===== src/rtl/buffer_drain_ctrl.sv =====
// buffer_drain_ctrl: drains a registered-read input buffer into a 2-entry
// output queue and presents the words in FIFO order on a valid/ready port.
// Optional feature: define DRAIN_COUNT_EN to add drain_count_o, a 16-bit
// wrapping counter of delivered words.
//
// state | meaning
// ------+--------------------------------------------
// EMPTY | no word queued, out_valid_o low
// HALF  | one word queued at the head
// FULL  | two words queued (head + tail), no more reads
module buffer_drain_ctrl #(
  parameter int DATA_WIDTH = 16
) (
  input  logic                  clk,
  input  logic                  reset,
  input  logic                  buf_empty_i,
  input  logic [DATA_WIDTH-1:0] buf_data_i,
  output logic                  buf_read_o,
  output logic                  out_valid_o,
  input  logic                  out_ready_i,
  output logic [DATA_WIDTH-1:0] out_data_o
`ifdef DRAIN_COUNT_EN
  ,
  output logic [15:0]           drain_count_o
`endif
);

  typedef enum logic [1:0] {
    EMPTY = 2'd0,
    HALF  = 2'd1,
    FULL  = 2'd2
  } occ_t;

  occ_t                  state;
  logic [1:0]            occ;
  logic                  inflight;
  logic                  pop;
  logic [2:0]            credit;
  logic [DATA_WIDTH-1:0] tail_q;

  // Credit counts queued words plus the word on its way back from the
  // buffer, minus the one leaving this cycle; reads stop at 2 so the queue
  // can never overflow.
  assign occ        = state;
  assign pop        = out_valid_o & out_ready_i;
  assign credit     = {1'b0, occ} + {2'b00, inflight} - {2'b00, pop};
  assign buf_read_o = !reset && !buf_empty_i && (credit < 3'd2);

  // Occupancy FSM with the head register driving out_data_o directly and
  // out_valid_o registered alongside the state.
  always_ff @(posedge clk or posedge reset) begin
    if (reset) begin
      state       <= EMPTY;
      inflight    <= 1'b0;
      out_valid_o <= 1'b0;
      out_data_o  <= '0;
      tail_q      <= '0;
    end else begin
      inflight <= buf_read_o;
      case (state)
        EMPTY: begin
          if (inflight) begin
            out_data_o  <= buf_data_i;
            out_valid_o <= 1'b1;
            state       <= HALF;
          end
        end
        HALF: begin
          case ({inflight, pop})
            2'b10: begin
              tail_q <= buf_data_i;
              state  <= FULL;
            end
            2'b01: begin
              out_valid_o <= 1'b0;
              state       <= EMPTY;
            end
            2'b11: begin
              out_data_o <= buf_data_i;
            end
            default: ;
          endcase
        end
        FULL: begin
          // A push here cannot happen while credit gates the reads; the
          // push+pop arm only keeps the queue coherent if it ever did.
          if (pop) begin
            out_data_o <= tail_q;
            if (inflight) begin
              tail_q <= buf_data_i;
            end else begin
              state <= HALF;
            end
          end
        end
        default: begin
          out_valid_o <= 1'b0;
          state       <= EMPTY;
        end
      endcase
    end
  end

`ifdef DRAIN_COUNT_EN
  // Delivered-word counter, wraps naturally at 16 bits.
  always_ff @(posedge clk or posedge reset) begin
    if (reset) begin
      drain_count_o <= 16'h0000;
    end else if (pop) begin
      drain_count_o <= drain_count_o + 16'h0001;
    end
  end
`endif

endmodule


===== config.mk =====
export PLATFORM = ihp-sg13g2
export DESIGN_NAME = buffer_drain_ctrl
export DESIGN_NICKNAME = d
export VERILOG_FILES = /design/src/rtl/buffer_drain_ctrl.sv
export SDC_FILE = /design/constraint.sdc
export NUM_CORES = 1
export LEC_CHECK = 0
export BUFFER_PORTS_ARGS = -buffer_cell sg13g2_buf_1
export CORE_UTILIZATION = 60
export CTS_BUF_LIST = sg13g2_buf_4 sg13g2_buf_8
export DETAILED_ROUTE_END_ITERATION = 16
export PLACE_DENSITY = 0.9
export RECOVER_POWER = 100
export SETUP_SLACK_MARGIN = 0.3
export SYNTH_ARGS = -nofsm -noshare
export SYNTH_HDL_FRONTEND = slang
export SYNTH_SLANG_ARGS = --single-unit

===== constraint.sdc =====
create_clock -name clk -period 2.85 [get_ports clk]
set_input_delay 0.285 -clock clk [delete_from_list [all_inputs] [get_ports clk]]
set_output_delay 0.285 -clock clk [all_outputs]
set_load 0.01 [all_outputs]

# [Word level (Yosys, flattened, before mapping)]
# Index checks and enable logic that the tools add are counted.
[totals] register_bits=36 inputBits=20 out_inout_bits=18 word_cells=49
[op_classes] addsub=2 order_cmp=1 n_eq_ne=13 muxes=15 n_bitwise=2 reduce_logical=11
[ops] op="two-way mux 16 bit" count=5
[ops] op="case mux 16 bit (3 select lines)" count=1
[ops] op="case mux 16 bit (2 select lines)" count=1
[ops] op="AND reduction 4 bit" count=3
[ops] op="inequality test 2 bit, second input constant" count=5
[ops] op="== test 2 bit, second input constant" count=3
[ops] op="two-way mux 2 bit" count=3
[ops] op="case mux 2 bit (3 select lines)" count=1
[ops] op="== test 2 x 1 -> 1 bit, second input constant" count=2
[ops] op="inequality test 2 x 1 -> 1 bit, second input constant" count=2
[ops] op="case mux 2 bit (2 select lines)" count=1
[ops] op="adder 2 x 1 -> 3 bit" count=1
[ops] op="less-than comparator 3 x 2 -> 1 bit, second input constant" count=1
[ops] op="inequality test 3 x 2 -> 1 bit, second input constant" count=1
[ops] op="case mux 1 bit (3 select lines)" count=1
[ops] op="AND reduction 3 bit" count=1
[ops] op="nonzero test 3 bit" count=1
[ops] op="subtractor 3 x 1 -> 3 bit" count=1
[ops] op="logical AND 1 bit" count=2
[ops] op="logical NOT 1 bit" count=2
[ops] op="logical NOT 2 bit" count=1
[ops] op="two-way mux 1 bit" count=2
[ops] op="nonzero test 2 bit" count=1
[ops] op="AND 1 bit" count=1
[ops] op="inverter 1 bit" count=1

# [Logic depth before layout (Yosys ltp)]
# Gate-level depths: netlist (run 1).
[depth] word_depth=4 depth_mapped=7 mapped_depth_nobuf=4

# [Worst setup path before layout (run 1)]
# OpenSTA, ideal clock, no wires.
[synth_path] kind="input-to-reg" startpoint="input port out_ready_i" endpoint="register tail_q[0]" setup_ps=122 t_arrival_ps=949 required_ps=2728 slack_ps=1779 cell_stages=6 path_buffers=2 cell_sequence="nand2_2 and3_1 o21ai_1 buf_4 buf_16 mux2_1"
[synth_between] elab_chain_cells=4 word_cells_on_any_way=5 cone_classes="eq/ne (3); bitwise (1); reduce/logical (1)"
[synth_rtl] element="start: declaration" line_no="20" source="input logic out_ready_i,"
[synth_rtl] element="AND 1 bit (*)" line_no="45" source="assign pop = out_valid_o & out_ready_i;"
[synth_rtl] element="== test 2 bit" line_no="69" source="case ({inflight, pop})"
[synth_rtl] element="inequality test 2 bit (no line)"
[synth_rtl] element="AND reduction 4 bit (no line) (*)"
[synth_rtl] element="end signal: assignment" line_no="71" source="tail_q <= buf_data_i;"
[synth_rtl] element="end signal: assignment" line_no="90" source="tail_q <= buf_data_i;"
[synth_rtl] element="end: declaration" line_no="39" source="logic [DATA_WIDTH-1:0] tail_q;"
# Every way passes the cells marked *; elsewhere a longest branch is shown, timed or not.
# A chain may end at the register's enable or synchronous reset.

# [Worst setup path after layout (run 1)]
[layout_path] startpoint="register out_valid_o" endpoint="output port buf_read_o"
[layout_between] elab_chain_cells=4
[layout_rtl] element="start: declaration" line_no="19" source="output logic out_valid_o,"
[layout_rtl] element="start signal: assignment" line_no="55" source="out_valid_o <= 1'b0;"
[layout_rtl] element="start signal: assignment" line_no="64" source="out_valid_o <= 1'b1;"
[layout_rtl] element="start signal: assignment" line_no="75" source="out_valid_o <= 1'b0;"
[layout_rtl] element="AND 1 bit" line_no="45"
[layout_rtl] element="subtractor 3 x 1 -> 3 bit" line_no="46" source="assign credit = {1'b0, occ} + {2'b00, inflight} - {2'b00, pop};"
[layout_rtl] element="less-than comparator 3 x 2 -> 1 bit" line_no="47" source="assign buf_read_o = !reset && !buf_empty_i && (credit < 3'd2);"
[layout_rtl] element="logical AND 1 bit" line_no="47"
[layout_rtl] element="end: declaration" line_no="18" source="output logic buf_read_o,"
# Every way passes these cells.

==> results.toml, run 1 <==
[hold_path]
timing.hold.worst_path_depth = 2
start_point_of_the_worst_hold_path = "buf_data_i[8]"
hp-class = "in -> reg"
hold-path-endpoint = "tail_q[8]"

[global_routing]
via_count_of_the_first_global_routing_pass = 1205
global_route.overflow_total = 0
wire_length_of_the_first_global_routing_pass_um = 7530
antenna_found_initial = 0
grtUsageTotal_pct = 6.34
grt_start_max_net_pins = 9

[pwr]
power.static_leakage_nw = 112
power.density_nw_per_um2 = 507
cell_internal_pwr_mw = 1.37
switchingPower_mw = 0.362
seq_power_share_pct = 63.3
power_frac_comb_pct = 23.3
fin_total_pwr_mw = 1.73
clkPwrFrac_pct = 13.4
switching_share_pct = 20.9
worst_ir_drop_vdd_mv = 3.66

[clock_network]
cts.hold.buffers_added = 0
post_cts_resize_count = 0
cts_tree = "done"
cts-root-to-sink-buffers = 2
cts.sinks = 36
clock_pin_slew_worst_setup_and_hold_paths_ns = 0.04
cts-buffers-inserted = 9
clock_tree.root_cell = "buf_4"
cts_setup_buffers = 0
clkLatencyLatePin_ns = 0.22
clock_tree.htree_level_count = 3

[final_layout]
drive_above_1_share_pct = 5.08
layout-area-overhead-vs-synth_pct = 12.3
antenna-diode-count = 0
finish.net_count = 195
post_layout_nonfiller_instances = 177
final-seq-area_um2 = 1760
fill_cell_count = 198
multi_input_comb_area_um2 = 1120

[routing]
drt_iter0_drc = 42
routedLengthmetal2_um = 2570
post_drt_via_cell_ratio = 6.02
detail-route-antenna-nets = 0
drc = 0
metal4WireLength_um = 26
routed_wire_length_per_instance_um = 26.4
vias_after_detailed_routing = 1065
wire_length_on_metal3_um = 2070
drt_first_pass_iters = 4
drt-total-wl_um = 4660
highest_layer = "Metal4"

[sta]
final_period_minus_worst_setup_slack_ns = 1.45
finClkSkew_ns = 0.00445
fin_setup_tns_ns = 0
max_slew_margin_pct = 89.9
worst_pin_slew_ns = 0.252
tcrit_tclk_final_pct = 50.8
drv_slew = 0
achievable_clock_frequency_mhz = 691
hold_violations = 0
grt_setup_unrepaired = "no"
drv_fanout = 0
finalSetupViolCount = 0

[logic_synthesis]
synth.cell_area_um2 = 3040
netlist-cell-type-count = 21
synthesis.yosys.warnings = 1
ys_ff_latch = 36
syn_nets = 140
synth_cells = 120
synth_seq_area_share_pct = 58.0
syn_area_per_cell_um2 = 25.3
synthFlopType = "dfrbpq_1"

[die]
die_width_um = 106
std_cell_rows = 18
starting_density_pct = 63.3
dieArea_um2 = 11300
num_tap_cells = 0
core_region_area_um2 = 4800
dieHeight_um = 106
boundaryPins = 38

[worst_setup_path]
timing.critical_path.arrival_ns = 1.16
endpoint_kind = "primary output"
crit_path_start = "out_valid_o"
timing.critical_path.required_ns = 2.57
ff2ff_path_depth = 5
worst_r2r_endpoint = "out_data_o[7]"
reg2reg_from = "occ[0]"
worst-setup-path-type = "reg -> out"
timing.reg2reg.setup_slack_ns = 1.59
path_max_fanout = 7
cp-start-kind = "flip-flop"

[job]
cap_viol_max_count = 0

[placement]
globalplace.congestion = 0.473
io_buffers = 37
place_inst = 164
dp_hpwl_um = 3660

[status]
outcome = "complete, no violations"
==> layer usage <==
layer / global-route usage [%] / up-vias
Metal1: - / 567
Metal2: 16.9 / 488
Metal3: 9.40 / 10
Metal4: 0 / 0
Metal5: 0 / -
==> flip-flops by register name, summed over array words and instances, names as in the netlist <==
register     cells
tail_q          16
out_valid_o      1
out_data_o      16
occ              2
inflight         1
==> cell type report <==
type	instances	area share (%)
Timing Repair Buffer	50	10.6
Inverter	3	0.478
Clock buffer	9	3.83
Clock inverter	4	0.638
Multi-Input combinational cell	75	32.7
Sequential cell	36	51.7
==> how the worst max path moves through the flow <==
stage          slack, ns  cells after the start          to
2_1_floorplan       1.73                      1    inflight
3_3_place_gp        1.59                      6  tail_q[13]
3_5_place_dp        1.53                      7  buf_read_o
4_1_cts             1.43                      6  buf_read_o
5_1_grt             1.26                      6  buf_read_o
6_report            1.40                      6  buf_read_o
==> cells in the final DEF (no fill, tap or decap), types with 2 or more instances in the layout <==
| cell type | netlist | layout |
|---|---|---|
| o21ai_1 | 6 | 6 |
| buf_4 | 1 | 9 |
| mux2_1 | 49 | 49 |
| nand2b_1 | 1 | 2 |
| nand2_1 | 2 | 3 |
| a21oi_1 | 2 | 2 |
| dfrbpq_1 | 36 | 36 |
| inv_1 | 3 | 7 |
| nor2_1 | 3 | 5 |
| nor4_1 | 2 | 2 |
| buf_1 | 0 | 50 |
| nor2b_1 | 2 | 2 |
==> power groups by stage <==
stage	logic [mW]	clock network [mW]	registers, mW
final	0.403	0.231	1.10
after global routing	0.443	0.253	1.12
after global placement	0.400	0	1.10
after floorplan	0.289	0	1.11
after CTS	0.415	0.235	1.10
after detailed placement	0.414	0	1.11
==> cell usage after synthesis, drive strengths merged (2+ instances only) <==
master / count / area, um^2
a21oi: 2 / 18.1
buf: 6 / 125
dfrbpq: 36 / 1760
inv: 3 / 16.3
mux2: 49 / 889
nand2: 3 / 25.4
nand2b: 2 / 23.6
nor2: 5 / 43.5
nor2b: 2 / 18.1
nor4: 2 / 21.8
o21ai: 6 / 54.4
==> through the flow <==
step / instance area, um^2 / worst slack (ns) / hold slack (ns) / util [%]
floorplan: 3040 / 1.73 / 0.299 / -
global placement: 3280 / 1.59 / 0.306 / 68.3
detailed placement: 3280 / 1.53 / 0.308 / 68.3
CTS: 3430 / 1.43 / 0.261 / 71.4
global route: 3410 / 1.26 / 0.262 / 71.1
finish: 3410 / 1.40 / 0.265 / 71.1
==> worst max-delay path, stage by stage, from the launching register on <==
cell	delay, ns
dfrbpq_1	0.21
nand2_1	0.12
buf_1	0.15
a21oi_1	0.10
nor2_1	0.05
nor4_1	0.18
buf_1	0.13
==> logic make-up (layout without fill, tap and decap cells) <==
logic type             after synthesis  in the layout  share of synthesized area (%)
AO/OA/AOI/OAI                        8              8                           2.39
buffers and inverters                9             66                           4.66
flip-flops                          36             36                           58.0
multiplexers                        49             49                           29.3
AND/OR/NAND/NOR                     18             18                           5.67
(Power assumes the default switching activity.)
==> inputs of run 2 (changes only) <==
Settings changed: CORE_UTILIZATION 60 to 56, PLACE_DENSITY 0.9 to 0.84.
Clock period 2.85 ns to 1.5 ns, I/O delays scaled along.
==> results.toml, run 2 (synthesized netlist as in run 1, its figures left out) <==
[status]
outcome = "complete, no violations"

[worst_setup_path]
reg2reg_from = "out_valid_o"
endpoint_kind = "flip-flop"
delay_contributed_by_the_slowest_stage_of_the_critical_path_ns = 0.24
ordered_cell_list_for_the_critical_path = "nand2_1 -> buf_1 -> a21oi_1 -> nor2_1 -> buf_1 -> mux2_1"
path_max_fanout = 6
timing.critical_path.required_ns = 1.59
worst_r2r_endpoint = "out_data_o[8]"
critPathSlowestCell = "nor2_1"
ff2ff_path_depth = 6
timing.critical_path.arrival_ns = 1.34
endpoint = "out_data_o[8]"
crit_path_start = "out_valid_o"
cp-start-kind = "flip-flop"
timing.reg2reg.setup_slack_ns = 0.25
worst_path_most_repeated_cell = "buf_1"
worst-setup-path-type = "reg -> reg"

[final_layout]
layout.cells.most_common_list = "buf_1 (51), mux2_1 (49), dfrbpq_1 (36)"
antenna-diode-count = 0
post-route-cell-area_um2 = 3470
drive_above_1_share_pct = 7.78
layout-area-overhead-vs-synth_pct = 14.3
final_common_cell = "buf_1"
fill_cell_count = 242
finish.net_count = 198

[global_routing]
grt.metal4_usage_pct = 0
globalRoute.busiestLayer = "Metal2"
wire_length_of_the_first_global_routing_pass_um = 7980
global_route.overflow_total = 0
groute.layer.metal3.usage_pct = 8.65
antenna_found_initial = 0
via_count_of_the_first_global_routing_pass = 1229
use_metal2_pct = 17.1
grtUsageTotal_pct = 6.15
grt_start_max_net_pins = 9

[placement]
globalplace.congestion = 0.505
placedInstanceArea_um2 = 3290
io_buffers = 37
dpl_worst_slack_ns = 0.373
dp_hpwl_um = 3840

[die]
num_tap_cells = 0
core_region_area_um2 = 5240
boundaryPins = 38
starting_density_pct = 58.0
std_cell_rows = 19
dieArea_um2 = 11800
dieHeight_um = 109
die_width_um = 109

[sta]
grt_setup_unrepaired = "yes"
drv_fanout = 0
finalSetupViolCount = 0
achievable_clock_frequency_mhz = 802
tcrit_tclk_final_pct = 83.1
final_period_minus_worst_setup_slack_ns = 1.25
worst_pin_slew_ns = 0.277
hold_violations = 0
drv_slew = 0
fin_setup_tns_ns = 0
setup_ws_ns = 0.253
max_slew_margin_pct = 89.0
finalHoldWorstSlack_ns = 0.138
finClkSkew_ns = 0.00501

[clock_network]
cts-buffers-inserted = 9
cts-root-to-sink-buffers = 2
cts.sinks = 36
clock_tree.root_cell = "buf_4"
clock_pin_slew_worst_setup_and_hold_paths_ns = 0.04
cts_tree = "done"
clkLatencyLatePin_ns = 0.21
clock_tree.htree_level_count = 3
cts.hold.buffers_added = 0

[pwr]
worst_ir_drop_vdd_mv = 6.96
fin_total_pwr_mw = 3.33
power.density_nw_per_um2 = 959
power.static_leakage_nw = 134

[routing]
drt_first_pass_iters = 4
vias_after_detailed_routing = 1103
drt_iter0_drc = 61
drt-total-wl_um = 4840
detail-route-antenna-nets = 0
post_drt_via_cell_ratio = 6.13
routed_wire_length_per_instance_um = 26.9
drc = 0

[hold_path]
hp-class = "in -> reg"

[job]
cap_viol_max_count = 0
run 2: cell type report:
cell class	instances	area, um^2	area share (%)
clock buffers	9	131	3.76
multi-input cells	75	1140	32.8
flip-flops and latches	36	1760	50.8
repair buffers	53	403	11.6
clock inverters	4	21.8	0.627
inverters	3	16.3	0.470
run 2: per-layer routing:
layer | vias up | routed length, um
Metal5 | - | 0
Metal4 | 0 | 92
Metal3 | 15 | 2070
Metal2 | 517 | 2680
Metal1 | 571 | -
run 2: worst min-delay path by stage:
stage / from / cells past startpoint / endpoint
3_3_place_gp: out_data_o[1] / 1 / out_data_o[1]
3_5_place_dp: out_data_o[3] / 1 / out_data_o[3]
5_1_grt: buf_data_i[15] / 2 / tail_q[15]
4_1_cts: buf_data_i[15] / 2 / tail_q[15]
6_report: buf_data_i[15] / 2 / tail_q[15]
2_1_floorplan: buf_data_i[0] / 1 / tail_q[0]
run 2: what timing repair did:
| item | 4_1_cts | 5_1_grt |
|---|---|---|
| setup buffers | 1 | 1 |
| cloned | 0 | 0 |
| setup endpoints to repair | 1 | 13 |
| pin swaps | 1 | 2 |
| gates resized for setup | 5 | 3 |
run 2: power by group:
part | internal (mW) | switching (mW)
sequential | 1.93 | 0.164
clock | 0.228 | 0.210
combinational | 0.466 | 0.336
run 2: critical path: cells and delay by family, from the launching register on:
kind | cells | cell delay (ns)
DFF | 1 | 0.20
and+or+nand+nor | 2 | 0.32
muxes | 1 | 0.20
buffers and inverters | 2 | 0.33
AOI/OAI and AO/OA | 1 | 0.08
run 2: per-stage QoR:
stage / cells / utilization, %
floorplan: 120 / -
global placement: 165 / 62.8
detailed placement: 165 / 62.8
CTS: 179 / 66.5
global route: 180 / 66.3
finish: 180 / 66.3
==> inputs of run 3 (changes only) <==
Settings changed: CORE_UTILIZATION 56 to 50, PLACE_DENSITY 0.84 to 0.8.
Clock period 1.5 ns to 1 ns, I/O delays scaled along.
==> results.toml, run 3 (synthesized netlist as in run 1, its figures left out) <==
[clock_network]
clkLatencyLatePin_ns = 0.22
cts_tree = "done"
cts-root-to-sink-buffers = 2
cts-buffers-inserted = 9
clock_tree.root_cell = "buf_4"
clock_pin_slew_worst_setup_and_hold_paths_ns = 0.04
cts.sinks = 36
cts.hold.buffers_added = 0
clock_tree.htree_level_count = 3

[global_routing]
wire_length_of_the_first_global_routing_pass_um = 8710
grtUsageTotal_pct = 6.47
antenna_found_initial = 0
via_count_of_the_first_global_routing_pass = 1279
grt_start_max_net_pins = 9
global_route.overflow_total = 0

[sta]
hold_violations = 0
final_period_minus_worst_setup_slack_ns = 1.10
max_slew_margin_pct = 90.9
achievable_clock_frequency_mhz = 906
drv_fanout = 0
worst_pin_slew_ns = 0.227
finalHoldWorstSlack_ns = 0.0754
fin_setup_tns_ns = -1.95
grt_setup_unrepaired = "yes"
finClkSkew_ns = 0.00540
setup_ws_ns = -0.104
drv_slew = 0
tcrit_tclk_final_pct = 110
finalSetupViolCount = 29

[die]
std_cell_rows = 20
core_region_area_um2 = 5840
dieHeight_um = 113
die_width_um = 113
num_tap_cells = 0
dieArea_um2 = 12800
boundaryPins = 38
starting_density_pct = 52.0

[final_layout]
post_layout_nonfiller_instances = 202
layout-area-overhead-vs-synth_pct = 29.2
drive_above_1_share_pct = 22.8
final_common_cell = "buf_1"
antenna-diode-count = 0
layout.cells.most_common_list = "buf_1 (50), mux2_1 (49), dfrbpq_1 (32)"
final_core_util_pct = 67.2
finish.net_count = 217

[placement]
globalplace.congestion = 0.464
place_inst = 169
io_buffers = 37
dp_hpwl_um = 3780

[worst_setup_path]
crit_path_start = "out_valid_o"
reg2reg_from = "out_valid_o"
endpoint_kind = "flip-flop"
worst_r2r_endpoint = "tail_q[5]"
timing.reg2reg.setup_slack_ns = -0.10
delay_contributed_by_the_slowest_stage_of_the_critical_path_ns = 0.19
cp-start-kind = "flip-flop"
ordered_cell_list_for_the_critical_path = "nand2_2 -> buf_1 -> and3_1 -> o21ai_1 -> buf_2 -> buf_8 -> mux2_1"
path_max_fanout = 6
worst-setup-path-type = "reg -> reg"
endpoint = "tail_q[5]"
timing.critical_path.required_ns = 1.10
ff2ff_path_depth = 7
timing.critical_path.arrival_ns = 1.21
critPathSlowestCell = "dfrbpq_2"

[routing]
drt_iter0_drc = 65
detail-route-antenna-nets = 0
vias_after_detailed_routing = 1234
drc = 0
routed_wire_length_per_instance_um = 30.0
post_drt_via_cell_ratio = 6.11
drt_first_pass_iters = 4
drt-total-wl_um = 6070

[pwr]
power.static_leakage_nw = 157
clkPwrFrac_pct = 12.8
worst_ir_drop_vdd_mv = 6.44
seq_power_share_pct = 57.2
switchingPower_mw = 1.23
power.density_nw_per_um2 = 1400
switching_share_pct = 22.4
power_frac_comb_pct = 30.1
cell_internal_pwr_mw = 4.26
fin_total_pwr_mw = 5.49

[status]
failed_checks = "negative setup slack"
outcome = "complete, but fails checks"

[hold_path]
hp-class = "in -> reg"

[job]
cap_viol_max_count = 0
run 3: cell types whose count changed in the layout (fill, tap and decap cells not counted), sizes merged:
| cell | change |
|---|---|
| inv | +3 |
| buf | +19 |
run 3: stage by stage:
stage          worst slack, ns  area (um^2)
2_1_floorplan          0.00942         3060
3_3_place_gp          -0.00924         3340
3_5_place_dp           -0.0265         3340
4_1_cts                -0.0597         3740
5_1_grt                 -0.171         3930
6_report                -0.104         3930
run 3: area by class of cell:
cell class	count	area (um^2)
clock inverters	7	38.1
inverters	3	16.3
repair buffers	72	800
multi-input cells	75	1170
clock buffers	9	131
fillers	241	1920
flip-flops and latches	36	1770
run 3: worst min path at each step:
| stage | from | to | slack, ns | cells past startpoint |
|---|---|---|---|---|
| final | buf_data_i[14] | tail_q[14] | 0.08 | 2 |
| after global routing | buf_data_i[14] | tail_q[14] | 0.06 | 2 |
| after CTS | buf_data_i[14] | tail_q[14] | 0.07 | 2 |
| after detailed placement | out_data_o[0] | out_data_o[0] | 0.31 | 1 |
| after global placement | buf_data_i[14] | tail_q[14] | 0.30 | 2 |
| after floorplan | buf_data_i[0] | tail_q[0] | 0.23 | 1 |
run 3: timing repair:
item | in CTS | in global routing
setup buffers | 9 | 8
resized for setup | 32 | 16
endpoints found under the setup margin | 37 | 38
hold endpoints to repair | 0 | 0
pin swaps | 5 | 7
run 3: metal layers:
layer / wire (um) / GRT usage [%] / share of wire (%)
Metal2: 3560 / 18.0 / 59
Metal3: 2350 / 8.98 / 39
Metal4: 156 / 0 / 2.6
Metal5: 0 / 0 / 0
run 3: power groups by stage:
stage          logic [mW]  clock network (mW)  registers, mW
6_report             1.65               0.702           3.14
3_5_place_dp         1.21                   0           3.17
5_1_grt              1.78               0.786           3.20
4_1_cts              1.45               0.703           3.13
3_3_place_gp         1.19                   0           3.12
2_1_floorplan       0.831                   0           3.16
run 3: critical path: cells and delay by family, from the launching register on:
| kind | cells | cell delay, ns |
|---|---|---|
| flip-flops | 1 | 0.19 |
| AND/OR/NAND/NOR | 2 | 0.17 |
| AO/OA/AOI/OAI | 1 | 0.12 |
| buffers and inverters | 3 | 0.35 |
| multiplexers | 1 | 0.16 |
